[src/rtl/vend_ctrl_param.sv]
// Parametrised vending controller: item select, multi-unit quantity, coin credit, change return.
// Optional per-item stock counters and SOLDOUT handling are enabled with `define VEND_STOCK_EN.
module vend_ctrl_param #(
  parameter int unsigned N_ITEMS    = 16,
  parameter int unsigned SEL_W      = 4,
  parameter int unsigned PRICE_W    = 10,
  parameter int unsigned QTY_W      = 7,
  parameter int unsigned MAX_QTY    = 99,
  parameter int unsigned SUM_W      = 17,
  parameter logic [N_ITEMS*PRICE_W-1:0] PRICES = {N_ITEMS{10'd100}},
  parameter int unsigned STOCK_W    = 8,
  parameter int unsigned INIT_STOCK = 10
) (
  input  logic               clk,
  input  logic               rst,
  input  logic [SEL_W-1:0]   item_sel,
  input  logic [SUM_W-1:0]   coin_val,
  input  logic               coin_vld,
  input  logic               qty_up,
  input  logic               qty_dn,
  input  logic               confirm,
  input  logic               cancel,
  output logic [SUM_W-1:0]   credit,
  output logic [QTY_W-1:0]   qty,
  output logic [SUM_W-1:0]   cost,
  output logic [SUM_W-1:0]   total_sales,
  output logic [SUM_W-1:0]   change_val,
  output logic               change_vld,
  output logic               dispense,
  output logic               coin_reject,
  output logic [2:0]         mode
);

  localparam int unsigned PROD_W = PRICE_W + QTY_W;

  typedef enum logic [2:0] {
    StIdle     = 3'd0,
    StSelect   = 3'd1,
    StPay      = 3'd2,
    StDispense = 3'd3,
    StChange   = 3'd4,
    StSoldout  = 3'd5
  } state_e;

  state_e             state_q, state_d;
  logic [SUM_W-1:0]   credit_q, credit_d;
  logic [QTY_W-1:0]   qty_q, qty_d;
  logic [QTY_W-1:0]   cnt_q, cnt_d;
  logic [SEL_W-1:0]   item_q, item_d;
  logic [SUM_W-1:0]   total_q, total_d;
  logic [SUM_W-1:0]   change_val_q, change_val_d;
  logic               change_vld_q, change_vld_d;
  logic               dispense_q, dispense_d;
  logic               coin_reject_q, coin_reject_d;

  logic [SEL_W-1:0]   item_eff, item_cur;
  logic [PRICE_W-1:0] price_cur;
  logic [PROD_W-1:0]  prod;
  logic [SUM_W:0]     coin_sum;
  logic               coin_ok;
  logic               sold_out;

  // Out-of-range selections fall back to item 0; SELECT previews the live selection.
  assign item_eff  = (32'(item_sel) < N_ITEMS) ? item_sel : '0;
  assign item_cur  = (state_q == StSelect) ? item_eff : item_q;
  assign price_cur = PRICES[32'(item_cur)*PRICE_W +: PRICE_W];
  assign prod      = PROD_W'(price_cur) * PROD_W'(qty_q);
  assign cost      = SUM_W'(prod);
  assign coin_sum  = {1'b0, credit_q} + {1'b0, coin_val};
  assign coin_ok   = !coin_sum[SUM_W];

`ifdef VEND_STOCK_EN
  logic [N_ITEMS*STOCK_W-1:0] stock_q;
  logic [STOCK_W-1:0]         stock_cur;

  assign stock_cur = stock_q[32'(item_cur)*STOCK_W +: STOCK_W];
  assign sold_out  = 32'(stock_cur) < 32'(qty_q);

  always_ff @(posedge clk or posedge rst) begin
    if (rst) begin
      stock_q <= {N_ITEMS{STOCK_W'(INIT_STOCK)}};
    end else if (state_q == StDispense && stock_cur != '0) begin
      stock_q[32'(item_q)*STOCK_W +: STOCK_W] <= stock_cur - STOCK_W'(1);
    end
  end
`else
  assign sold_out = 1'b0;
`endif

  always_comb begin
    state_d       = state_q;
    credit_d      = credit_q;
    qty_d         = qty_q;
    cnt_d         = cnt_q;
    item_d        = item_q;
    total_d       = total_q;
    change_val_d  = change_val_q;
    change_vld_d  = 1'b0;
    dispense_d    = 1'b0;
    coin_reject_d = coin_vld;
    unique case (state_q)
      StIdle: begin
        if (confirm) begin
          state_d = StSelect;
          qty_d   = QTY_W'(1);
        end
      end
      StSelect: begin
        if (cancel) begin
          state_d = StChange;
        end else if (confirm) begin
          item_d  = item_eff;
          state_d = sold_out ? StSoldout : StPay;
        end else if (qty_up) begin
          if (32'(qty_q) < MAX_QTY) qty_d = qty_q + QTY_W'(1);
        end else if (qty_dn) begin
          if (qty_q > QTY_W'(1)) qty_d = qty_q - QTY_W'(1);
        end
      end
      StPay: begin
        if (cancel) begin
          // A coin in the cancel cycle joins the refund.
          if (coin_vld && coin_ok) begin
            credit_d      = coin_sum[SUM_W-1:0];
            coin_reject_d = 1'b0;
          end
          state_d = StChange;
        end else if (credit_q >= cost) begin
          state_d  = StDispense;
          credit_d = credit_q - cost;
          total_d  = total_q + cost;
          cnt_d    = '0;
        end else if (coin_vld && coin_ok) begin
          credit_d      = coin_sum[SUM_W-1:0];
          coin_reject_d = 1'b0;
        end
      end
      StDispense: begin
        dispense_d = 1'b0 | 1'b1;
        if (32'(cnt_q) + 32'd1 >= 32'(qty_q)) begin
          state_d = StChange;
          cnt_d   = '0;
        end else begin
          cnt_d = cnt_q + QTY_W'(1);
        end
      end
      StChange: begin
        change_val_d = credit_q;
        change_vld_d = 1'b1;
        credit_d     = '0;
        state_d      = StIdle;
      end
      StSoldout: state_d = StSelect;
      default:   state_d = StIdle;
    endcase
  end

  always_ff @(posedge clk or posedge rst) begin
    if (rst) begin
      state_q       <= StIdle;
      credit_q      <= '0;
      qty_q         <= '0;
      cnt_q         <= '0;
      item_q        <= '0;
      total_q       <= '0;
      change_val_q  <= '0;
      change_vld_q  <= 1'b0;
      dispense_q    <= 1'b0;
      coin_reject_q <= 1'b0;
    end else begin
      state_q       <= state_d;
      credit_q      <= credit_d;
      qty_q         <= qty_d;
      cnt_q         <= cnt_d;
      item_q        <= item_d;
      total_q       <= total_d;
      change_val_q  <= change_val_d;
      change_vld_q  <= change_vld_d;
      dispense_q    <= dispense_d;
      coin_reject_q <= coin_reject_d;
    end
  end

  assign credit      = credit_q;
  assign qty         = qty_q;
  assign total_sales = total_q;
  assign change_val  = change_val_q;
  assign change_vld  = change_vld_q;
  assign dispense    = dispense_q;
  assign coin_reject = coin_reject_q;
  assign mode        = state_q;

endmodule

[config.mk]
export PLATFORM = asap7
export DESIGN_NAME = vend_ctrl_param
export DESIGN_NICKNAME = d
export VERILOG_FILES = /design/src/rtl/vend_ctrl_param.sv
export SDC_FILE = /design/constraint.sdc
export NUM_CORES = 1
export LEC_CHECK = 0
export BUFFER_PORTS_ARGS = -buffer_cell BUFx2_ASAP7_75t_R
export CORE_MARGIN = 2
export CORE_UTILIZATION = 46
export CORNER = BC
export DETAILED_ROUTE_END_ITERATION = 16
export PLACE_DENSITY = 0.68
export SYNTH_ARGS = -nofsm -noshare
export SYNTH_HDL_FRONTEND = slang
export SYNTH_SLANG_ARGS = --single-unit
[constraint.sdc]
# times in ps, capacitances in fF
create_clock -name clk -period 700 [get_ports clk]
set_clock_uncertainty 15 [all_clocks]
set_input_delay 140 -clock clk [delete_from_list [all_inputs] [get_ports clk]]
set_output_delay 140 -clock clk [all_outputs]
set_load 5 [all_outputs]
Yosys cells after proc, flatten, opt, wreduce, memory -nomap -nowiden
Cells that the tools add are included.
Widths: inputs -> output; s select.
{ "word_totals": {"reg_bits": 75, "inputBits": 28, "out_inout_bits": 81, "elab_cells": 82} }
{ "op_classes": {"add_sub_neg": 7, "n_mul": 2, "magnitude_cmp": 4, "eq_ne": 16, "shifts": 1, "n_mux": 30, "bitwise_logic": 1, "n_reduce_logical": 11} }
{ "op_table": {"columns": ["op", "n"], "rows": [
  ["$shiftx 160x9->10 const A", 1],
  ["$mux 7", 10],
  ["$mux 17", 3],
  ["$pmux 17 s2", 1],
  ["$pmux 7 s2", 2],
  ["$add 17x17->18", 1],
  ["$mux 3", 6],
  ["$add 17x17->17", 1],
  ["$ge 17x17->1", 1],
  ["$mul 10x7->17", 1],
  ["$sub 17x17->17", 1],
  ["$pmux 3 s5", 1],
  ["$add 7x1->7 const B", 2],
  ["$ne 2x2->1 const B", 6],
  ["$ne 3x3->1 const B", 3],
  ["$reduce_and 3->1", 3],
  ["$add 7x1->8 const B", 1],
  ["$ge 8x7->1", 1],
  ["$gt 7x1->1 const B", 1],
  ["$lt 7x7->1 const B", 1],
  ["$mul 4x3->7 const B", 1],
  ["$reduce_and 7->1", 1],
  ["$sub 7x1->7 const B", 1],
  ["$eq 3x2->1 const B", 2],
  ["other kinds (11)", 20]
]} }

Longest topological paths before layout
Gate-level depths: netlist of the first run.
{ "logic_depth": {"ltp_word": 9, "ltp_mapped": 21} }

Least setup slack after synthesis of the first run
OpenSTA, ideal clock, no wires.
{ "synth_timing": {"path_type": "reg2reg", "from": "reg qty_q[5] (netlist: qty[5])", "to": "reg total_q[12] (netlist: total_sales[12])", "arrival_ps": 561.6, "required_time_ps": 670.3, "path_slack_ps": 108.7, "stages_incl_launch_ff": 15, "n_path_buf": 1, "synth_period_minus_slack_ps": 591.3, "cell_sequence": "DFFASRHQNx1 -> FAx1 -> INVx1 -> OR3x1 -> XNOR2x1 -> NAND2x1 -> FAx1 -> MAJx2 -> MAJx2 -> OA221x2 -> OAI21x1 -> AND2x4 -> BUFx3 -> AND2x2 -> XNOR2x2"} }
{ "synth_between": {"elab_chain_len": 3} }
{ "synth_lines": {"columns": ["item", "line_no", "source"], "rows": [
  ["start: declaration", "47", "logic [QTY_W-1:0] qty_q, qty_d;"],
  ["start signal: assignment", "173", "qty_q <= qty_d;"],
  ["$mul 10x7->17 (*)", "67", "assign prod = PROD_W'(price_cur) * PROD_W'(qty_q);"],
  ["via cost[9]", "25", "output logic [SUM_W-1:0] cost,"],
  ["$ge 17x17->1", "128", "end else if (credit_q >= cost) begin"],
  ["$reduce_and 3->1 (no source line)", null, null],
  ["end signal: assignment", "176", "total_q <= total_d;"],
  ["end: declaration", "50", "logic [SUM_W-1:0] total_q, total_d;"]
]} }
Mark *: on every way through the listed nets, which the timed path passes. The rest lies on a longest branch.
A chain may end at the register's enable or synchronous reset.

Worst setup path in the final report of the first run
{ "layout_timing": {"from": "reg qty_q[1] (netlist: qty[1])", "to": "out cost[10]"} }
{ "layout_between": {"elab_chain_len": 1} }
{ "layout_lines": {"columns": ["item", "line_no"], "rows": [
  ["$mul 10x7->17", "67"],
  ["end: declaration", "25"]
]} }
Every way passes these cells.

==> out/summary.md, run 1 <==
• 52 — row count
• 0.565 — routability-driven placement congestion ratio
• 0 — Final Slew Violations
• reg2reg — HP Class
• 2 — Max Buffers Root-to-Sink
• 3400 µm — wire length of the first global-routing pass
• 0.473 — Initial Util
• 0 — Final Hold Viols
• 0.485 — Sw Share
• 0.751 — proportion of power drawn by combinational gates
• no — setup repair after global routing missed its margin
• 109 — I/O pin count
• 3 — total number of H-tree levels
• 0 ps — final-layout setup total negative slack
• 975 — number of placed instances, taps included
• 0.179 — Flop pwr share
• 18.3 µm — Die Wd
• 49 — library cells used by synthesis
• 7 — worst-path fanout max
• 0.070 — power share of the clock group
• 200 µm² — Std-Cell Core Area
• 0 — Detail Route Antenna Nets
• flip-flop — type of origin of the critical path
• 2.19 µm — routed length per placed instance
• 0.129 — Max-Slew Margin vs Limit
• 70 — largest net degree at the start of global routing
• 1820 MHz — achievable frequency
• 0 — hold-fix buffers at CTS
• done — TritonCTS clock tree
• 100 x INVx1, 98 x BUFx2, 69 x DFFASRHQNx1, 69 x TIEHIx1, 59 x AO21x1 — most used cells in the layout excluding fill and tap cells
• 0.276 — share of synthesized area occupied by flip-flops and latches
• 0 — antenna cells
• 0.276 — area share of the largest cell type after synthesis
• 2170 µm — Detailed Route WL
• 3140 µV — worst voltage drop across the vdd grid
• 2 — cell count of the worst hold path
• 69 — Synth Register Bits
• 777 µW — reported net switching power
• 0 — PostCTS Resize Cnt
• 7.36 — Avg Vias per Cell
• 825 µW — total internal power
• 19 ps — clock slew seen by the registers of the worst setup and hold paths
• INVx1 — most frequent standard cell in the layout excluding fill and tap cells
• 205 — drt initial violations
• 15 — worst-case reg-to-reg path depth
• 0 — Setup violations, final
• 6,255 — vias in the first global route
• 1670 µm — DPL Wire Length
• 48 ps — latest clock arrival within the worst-skew pair
• 15,100 nW/µm² — Pwr per Cell Area
• 1,148 — number of fillers in the final layout
• 69 — CTS sink cnt
• 0.388 — ratio of cells with drive above 1 in the final layout
• 0.0765 — overall track demand over capacity in global routing
• 4 — first-pass iteration count of the detailed router
• 337 µm² — floorplan die area
• output pin — crit path capture type
• finished, final reports clean — status
• 991 — final cell count without fillers
• 0.127 µm² — Avg Cell Area, Syn
• BUFx4 — library cell used as clock root buffer
• 926 — Final Net Count
• 0 — final routed DRC violation total
• 0 — remaining global-route overflow
• 0.0634 µW — Static Leakage
• 545 ps — WP data required
• 18.3 µm — die outline height
• 0 — Max-cap violations
• DFFASRHQNx1 — most area-hungry cell type in the Yosys netlist
• 7,293 — total number of vias
• 748 — Post-Syn Instances
• 396 ps — data arrival time at the worst-slack endpoint
• 279 ps — Worst-Margin Slew
• reg2out — critical path class
• 0.786 — period utilisation layout
• 97 — quantity of I/O buffers inserted on ports
• 12.1% — area delta synth->final
• 9 — total clock buffers created by CTS
• DFFASRHQNx1 28%, XNOR2x2 7.8%, OA21x2 5.7% — top cells by area in the synthesized netlist
• 94.7 µm² — post-synthesis instance area
• 0 — post-CTS setup buffer count
• 1 — Ys Warns
• 551 ps — final period demand of the worst path
-- logic make-up (layout without fill, tap and decap cells) --
logic type                 after synthesis  after routing  share of synthesized area
AOI/OAI and AO/OA                      212            212                      0.256
xor gates and xnor gates                62             62                      0.106
adders and majority gates               45             45                     0.0747
buffers and inverters                  161            226                     0.0952
DFF                                     69             69                      0.276
other                                    2             76                   0.000924
and+or+nand+nor                        197            197                      0.191
-- cells in the mapped netlist (all sizes together) --
cell type	number
AO32	5
NOR3	4
OA221	1
XOR2	12
AO31	2
AO211	2
AO221	17
TIELO	1
OA222	2
AOI211	1
AOI21	9
AO222	2
OR2	11
TIEHI	1
AO33	2
OA31	1
AND4	13
OA211	20
AND2	30
XNOR2	50
OR4	8
AO21	59
OR3	26
FA	16
AOI221	1
NAND2	52
DFFASRHQN	69
NOR2	15
AND3	36
OA21	53
OAI21	17
AOI22	2
BUF	56
INV	105
NAND3	2
MAJ	29
OAI22	2
AO22	12
OA33	2
-- final cells by class --
cell class | instances | area (µm²) | share of cell area
multi-input cells | 516 | 59.4 | 0.560
flip-flops and latches | 69 | 26.2 | 0.246
clock buffers | 12 | 1.40 | 0.0132
well taps | 104 | 3.03 | 0.0286
clock inverters | 4 | 0.350 | 0.00330
repair buffers | 105 | 7.77 | 0.0732
tie cells | 76 | 3.32 | 0.0313
inverters | 105 | 4.68 | 0.0441
-- per-stage QoR --
stage	setup slack (ps)	util	power [µW]	hold WS, ps	cell area, µm²
floorplan	109	-	1330	33.3	97.9
global placement	142	0.521	1490	34.0	104
detailed placement	141	0.521	1500	34.0	104
CTS	149	0.530	1610	34.4	106
global route	137	0.530	1660	35.5	106
finish	149	0.530	1600	34.0	106
-- worst paths after layout --
check / from / endpoint / slack (ps)
max: qty[1] / cost[10] / 149
min: change_val[8] / change_val[8] / 34
max reg2reg: qty[1] / credit[5] / 173
min reg2reg: change_val[8] / change_val[8] / 34
max in group asynchronous: rst / total_sales[7] / 483
min in group asynchronous: rst / dispense / 116
-- sequential cells by signal, summed over array words and instances, names as in the netlist --
name,count
credit,17
qty,7
change_val,17
coin_reject,1
cnt_q,7
change_vld,1
mode,3
dispense,1
total_sales,15
-- critical path, stage by stage (launching register included) --
cell         delay [ps]
DFFASRHQNx1          51
FAx1                 97
OR4x1                42
INVx1                10
OA31x2               23
NAND2x1              11
FAx1                 21
XOR2x2               31
XNOR2x1              28
BUFx2                29
-- power by group through the flow --
| stage | Combinational [µW] | Sequential, µW | Clock, µW |
|---|---|---|---|
| after global routing | 1250 | 292 | 118 |
| after floorplan | 1060 | 265 | 0 |
| after global placement | 1200 | 290 | 0 |
| final | 1200 | 287 | 112 |
| after CTS | 1210 | 287 | 113 |
| after detailed placement | 1210 | 291 | 0 |
-- per-layer routing --
metal	vias to the layer above	GRT usage	wire [µm]
M7	-	0	0
M6	0	0	0
M5	0	0.0164	56
M4	66	0.0253	213
M3	423	0.150	1050
M2	4101	0.180	847
M1	2703	-	-
No activity file was read; power rests on OpenSTA's default activity.
==> inputs of run 2 (changes only) <==
==> constraint.sdc (replaced) <==
# times in ps, capacitances in fF
create_clock -name clk -period 565 [get_ports clk]
set_clock_uncertainty 15 [all_clocks]
set_input_delay 113 -clock clk [delete_from_list [all_inputs] [get_ports clk]]
set_output_delay 113 -clock clk [all_outputs]
set_load 5 [all_outputs]
==> out/summary.md, run 2 (synthesis results as in run 1) <==
• 3 — first-pass iteration count of the detailed router, -1
• 0.0641 µW — Static Leakage, +1.2%
• 222 ps — Worst-Margin Slew, -56.5 ps
• 18.3 µm — Die Wd, unchanged
• 99 x INVx1, 97 x BUFx2, 69 x DFFASRHQNx1, 69 x TIEHIx1, 59 x AO21x1 — most used cells in the layout excluding fill and tap cells
• 932 — Final Net Count, +0.65%
• INVx1 — most frequent standard cell in the layout excluding fill and tap cells
• 12.9% — area delta synth->final
• 0 — Setup violations, final, unchanged
• 105 µm² — post-place instance area, +0.60%
• 18 ps — clock slew seen by the registers of the worst setup and hold paths, about the same
• 18.3 µm — die outline height, unchanged
• 1,109 — number of fillers in the final layout, -3.4%
• 59.4 µm² — area of combinational cells with multiple inputs, unchanged
• output pin — crit path capture type
• 0 — Final Hold Viols, unchanged
• 6,359 — vias in the first global route, +1.7%
• 0 — post-CTS setup buffer count, unchanged
• 4100 µV — worst voltage drop across the vdd grid, +31%
• 7.35 — Avg Vias per Cell, -0.15%
• reg2reg — HP Class
• 52 — row count, unchanged
• 97 — quantity of I/O buffers inserted on ports, unchanged
• 107 µm² — Non-Filler Cell Area, Final, +0.67%
• 531 ps — final period demand of the worst path
• 403 ps — data arrival time at the worst-slack endpoint, +7 ps
• 0 ps — final-layout setup total negative slack, unchanged
• 0 — hold-fix buffers at CTS, unchanged
• 2.20 µm — routed length per placed instance, +0.45%
• 1880 MHz — achievable frequency
• 0.0767 — overall track demand over capacity in global routing, +0.000236
• 2190 µm — Detailed Route WL, +1.1%
• 337 µm² — floorplan die area, unchanged
• 109 — I/O pin count, unchanged
• 44 — largest net degree at the start of global routing, -37%
• 0.473 — Initial Util, unchanged
• 7,326 — total number of vias, +0.45%
• 3 — total number of H-tree levels, unchanged
• 0 — final routed DRC violation total, unchanged
• 0.306 — Max-Slew Margin vs Limit, +0.177
• 9 — total clock buffers created by CTS, unchanged
• done — TritonCTS clock tree
• 2 — Max Buffers Root-to-Sink, unchanged
• 0 — Detail Route Antenna Nets, unchanged
• no — setup repair after global routing missed its margin
• flip-flop — type of origin of the critical path
• 0 — Final Slew Violations, unchanged
• 437 ps — WP data required, -108 ps
• 200 µm² — Std-Cell Core Area, unchanged
• 0 — antenna cells, unchanged
• finished, final reports clean — status
• 0.940 — period utilisation layout
• 9 — worst-path fanout max, +2
• 0.393 — ratio of cells with drive above 1 in the final layout, +0.00523
• 34.2 ps — post-route worst hold slack, +0.198 ps
• 69 — CTS sink cnt, unchanged
• 0 — PostCTS Resize Cnt, unchanged
• 18,600 nW/µm² — Pwr per Cell Area, +23%
• 0 — Max-cap violations, unchanged
• 0.568 — routability-driven placement congestion ratio, +0.51%
• 190 — drt initial violations, -7.3%
• 3390 µm — wire length of the first global-routing pass, -0.26%
• BUFx4 — library cell used as clock root buffer
• 26.2 µm² — footprint of the flip-flops and latches, unchanged
• reg2out — critical path class
• 1700 µm — DPL Wire Length, +1.7%
• 49 ps — latest clock arrival within the worst-skew pair, about the same
• 0 — remaining global-route overflow, unchanged
run 2: changes by cell type in the layout (fill, tap and decap cells not counted):
| cell | delta |
|---|---|
| CKINVDCx5p33 | +1 |
| INVx3 | +1 |
| BUFx2 | -1 |
| BUFx3 | +5 |
| BUFx12 | -1 |
| BUFx6f | +1 |
| INVx4 | +1 |
| INVx1 | -1 |
run 2: stage by stage:
| step | setup slack [ps] | utilization | std cells | power, µW |
|---|---|---|---|---|
| after global placement | 38.1 | 0.525 | 981 | 1860 |
| after floorplan | -15.9 | - | 822 | 1640 |
| final | 34.1 | 0.534 | 997 | 1980 |
| after global routing | 17.9 | 0.534 | 997 | 2060 |
| after CTS | 35.5 | 0.534 | 997 | 1990 |
| after detailed placement | 36.7 | 0.525 | 981 | 1860 |
run 2: critical path, stage by stage (launching register included):
cell	delay, ps
DFFASRHQNx1	52
FAx1	107
OR4x1	41
INVx1	10
OA31x2	23
NAND2x1	11
FAx1	19
XOR2x2	31
XNOR2x1	29
BUFx2	29
run 2: report_power, final:
part           switching (µW)  internal (µW)
clock network            76.6           53.1
registers                78.1            274
logic                     814            686
run 2: area by class of cell:
cell class | instances | area share
well taps | 104 | 0.0284
clock buffers | 10 | 0.0102
tie cells | 76 | 0.0311
flip-flops and latches | 69 | 0.245
multi-input cells | 516 | 0.556
clock inverters | 6 | 0.00696
repair buffers | 111 | 0.0782
inverters | 105 | 0.0442
run 2: final timing paths:
path	slack, ps	startpoint	endpoint	depth (start not counted)
min reg2reg	34	change_val[3]	change_val[3]	2
max reg2reg	34	qty[5]	credit[15]	15
max	34	qty[5]	cost[10]	9
max in group asynchronous	368	rst	credit[5]	3
min	34	change_val[3]	change_val[3]	2
min in group asynchronous	63	rst	cnt_q[6]	2
run 2: metal layers:
layer | wire, µm | track usage
M2 | 855 | 0.179
M3 | 1070 | 0.153
M4 | 204 | 0.0214
M5 | 66 | 0.0204
M6 | 0 | 0
M7 | 0 | 0
==> inputs of run 3 (changes only) <==
--- a/config.mk
+++ b/config.mk
@@ -11,6 +11,7 @@
 export CORNER = BC
 export DETAILED_ROUTE_END_ITERATION = 16
 export PLACE_DENSITY = 0.68
+export SETUP_SLACK_MARGIN = 50.0
 export SYNTH_ARGS = -nofsm -noshare
 export SYNTH_HDL_FRONTEND = slang
 export SYNTH_SLANG_ARGS = --single-unit
==> out/summary.md, run 3 (synthesis results as in run 1) <==
• 7,317 — total number of vias, -0.12%
• 2 — cell count of the worst hold path, unchanged
• 176 — drt initial violations, -7.4%
• change_val[3] — startpoint of the most critical hold path
• 52 — row count, unchanged
• 0 — hold-fix buffers at CTS, unchanged
• BUFx3, INVx1, OA211x2, OA33x2, AND4x1, OA33x2, NOR2x1, INVx1, BUFx2 — critical path cell sequence
• 99 x INVx1, 98 x BUFx2, 69 x DFFASRHQNx1, 69 x TIEHIx1, 59 x AO21x1 — most used cells in the layout excluding fill and tap cells
• 0 — Final Slew Violations, unchanged
• 2140 µm — Detailed Route WL, -2.4%
• INVx1 — most frequent standard cell in the layout excluding fill and tap cells
• 109 — I/O pin count, unchanged
• BUFx4 — library cell used as clock root buffer
• finished, final reports clean — status
• 0 — Detail Route Antenna Nets, unchanged
• 0 — Setup violations, final, unchanged
• 70 — largest net degree at the start of global routing, +59%
• 4150 µV — worst voltage drop across the vdd grid, +1.0%
• 3 — total number of H-tree levels, unchanged
• 179 µm — M4 routed WL, -12%
• OA211x2 — worst-path cell with the longest stage delay
• 2 — Max Buffers Root-to-Sink, unchanged
• 0.264 — Max-Slew Margin vs Limit, -0.0423
• 97 — quantity of I/O buffers inserted on ports, unchanged
• 1990 MHz — achievable frequency, +5.9%
• 856 µm — M2 layer wirelength in the final routing, +0.12%
• 0.0646 µW — Static Leakage, +0.68%
• 9 — total clock buffers created by CTS, unchanged
• 0.887 — period utilisation layout, -0.0524
• 26.2 µm² — footprint of the flip-flops and latches, unchanged
• 50 ps — highest cell delay on the worst timing path, -57 ps
• 1670 µm — DPL Wire Length, -1.9%
• 1040 µm — length of routed M3 wiring, -2.2%
• 59.4 µm² — area of combinational cells with multiple inputs, unchanged
• 0 — remaining global-route overflow, unchanged
• 18.3 µm — Die Wd, unchanged
• 979 — number of placed instances, taps included, -0.20%
• 24 — worst-path fanout max, +15
• 0.395 — ratio of cells with drive above 1 in the final layout, +0.00203
• 4 — first-pass iteration count of the detailed router, +1
• reg2reg — HP Class
• change_val[3] — end point of the most critical hold path
• 18,800 nW/µm² — Pwr per Cell Area, +1.1%
• 1,000 — final cell count without fillers, +0.30%
• 0 — final routed DRC violation total, unchanged
• 1,175 — number of fillers in the final layout, +6.0%
• 34.0 ps — post-route worst hold slack, -0.161 ps
• 0.535 — Finished Core Util, +0.00131
• 2010 µW — power after layout, +1.4%
• 200 µm² — Std-Cell Core Area, unchanged
• 0 — Final Hold Viols, unchanged
• 936 — Final Net Count, +0.43%
• no — setup repair after global routing missed its margin
• 373 ps — data arrival time at the worst-slack endpoint, -30 ps
• output pin — crit path capture type
• 17 — worst-case reg-to-reg path depth, +2
• M5 — top routing layer in use
• 18.3 µm — die outline height, unchanged
• 0.473 — Initial Util, unchanged
• 6,390 — vias in the first global route, +0.49%
• 63.7 ps — smallest setup slack after layout, +29.6 ps
• done — TritonCTS clock tree
• 236 ps — Worst-Margin Slew, +13.6 ps
• 0.561 — routability-driven placement congestion ratio, -1.3%
• reg2out — critical path class
• 0 — PostCTS Resize Cnt, unchanged
• 18 ps — clock slew seen by the registers of the worst setup and hold paths, about the same
• 70 ps — register-to-register setup slack, +36 ps
• 69 — CTS sink cnt, unchanged
• 13.1% — area delta synth->final
• 0 — Max-cap violations, unchanged
• qty[1] — Reg2Reg Launch Point
• 48 ps — latest clock arrival within the worst-skew pair, about the same
• 0.0761 — overall track demand over capacity in global routing, -0.000632
• 7.32 — Avg Vias per Cell, -0.42%
• 437 ps — WP data required, about the same
• 2.14 µm — routed length per placed instance, -2.7%
• 0 — antenna cells, unchanged
• 337 µm² — floorplan die area, unchanged
• flip-flop — type of origin of the critical path
• credit[2] — reg-to-reg critical path endpoint
• 35.0 ps — pre-CTS WS, -1.67 ps
• 501 ps — final period demand of the worst path, -29.6 ps
• 3380 µm — wire length of the first global-routing pass, -0.21%
## run 3: cell types whose count changed in the layout (fill, tap and decap cells not counted), sizes merged
| cell | change |
|---|---|
| BUF | +7 |
| INV | -3 |
| CKINVDC | -1 |
## run 3: area by class of cell
| class | count | area share |
|---|---|---|
| repair buffers | 115 | 0.0807 |
| inverters | 105 | 0.0441 |
| multi-input cells | 516 | 0.555 |
| well taps | 104 | 0.0283 |
| flip-flops and latches | 69 | 0.244 |
| clock inverters | 2 | 0.00163 |
| tie cells | 76 | 0.0310 |
| clock buffers | 13 | 0.0152 |
## run 3: worst max-delay path by stage
stage | slack [ps] | start | cells past startpoint | end
floorplan | -16 | qty[5] | 14 | total_sales[12]
global placement | 38 | coin_val[0] | 16 | credit[2]
detailed placement | 35 | coin_val[0] | 16 | credit[2]
CTS | 67 | qty[1] | 17 | credit[2]
global route | 51 | qty[1] | 18 | credit[5]
finish | 64 | qty[5] | 9 | cost[11]
## run 3: timing repair
item | 4_1_cts | 5_1_grt
setup endpoints to repair | 1 | 7
cloned | 0 | 0
pin swaps | 1 | 1
setup buffers | 2 | 4
## run 3: power breakdown
group	internal, µW	leakage (µW)	switching (µW)
sequential	275	0.00782	76.9
combinational	701	0.0553	813
clock	74.2	0.00147	69.1
total	1050	0.0646	959
## run 3: worst max-delay path, delay by kind of cell (launching register included)
kind	cells	cell delay [ps]
and+or+nand+nor	2	30
AOI/OAI and AO/OA	3	110
buffers and inverters	4	127
DFF	1	50
## run 3: layer usage
| layer | vias to the layer above | global-route usage |
|---|---|---|
| M4 | 65 | 0.0185 |
| M3 | 423 | 0.148 |
| M6 | 0 | 0 |
| M5 | 0 | 0.0193 |
| M7 | - | 0 |
| M1 | 2722 | - |
| M2 | 4107 | 0.184 |
## run 3: metrics by stage
| step | cell area, µm² | TNS, ps |
|---|---|---|
| global placement | 105 | 0 |
| CTS | 107 | 0 |
| detailed placement | 105 | 0 |
| floorplan | 98.1 | -215 |
| finish | 107 | 0 |
| global route | 107 | 0 |
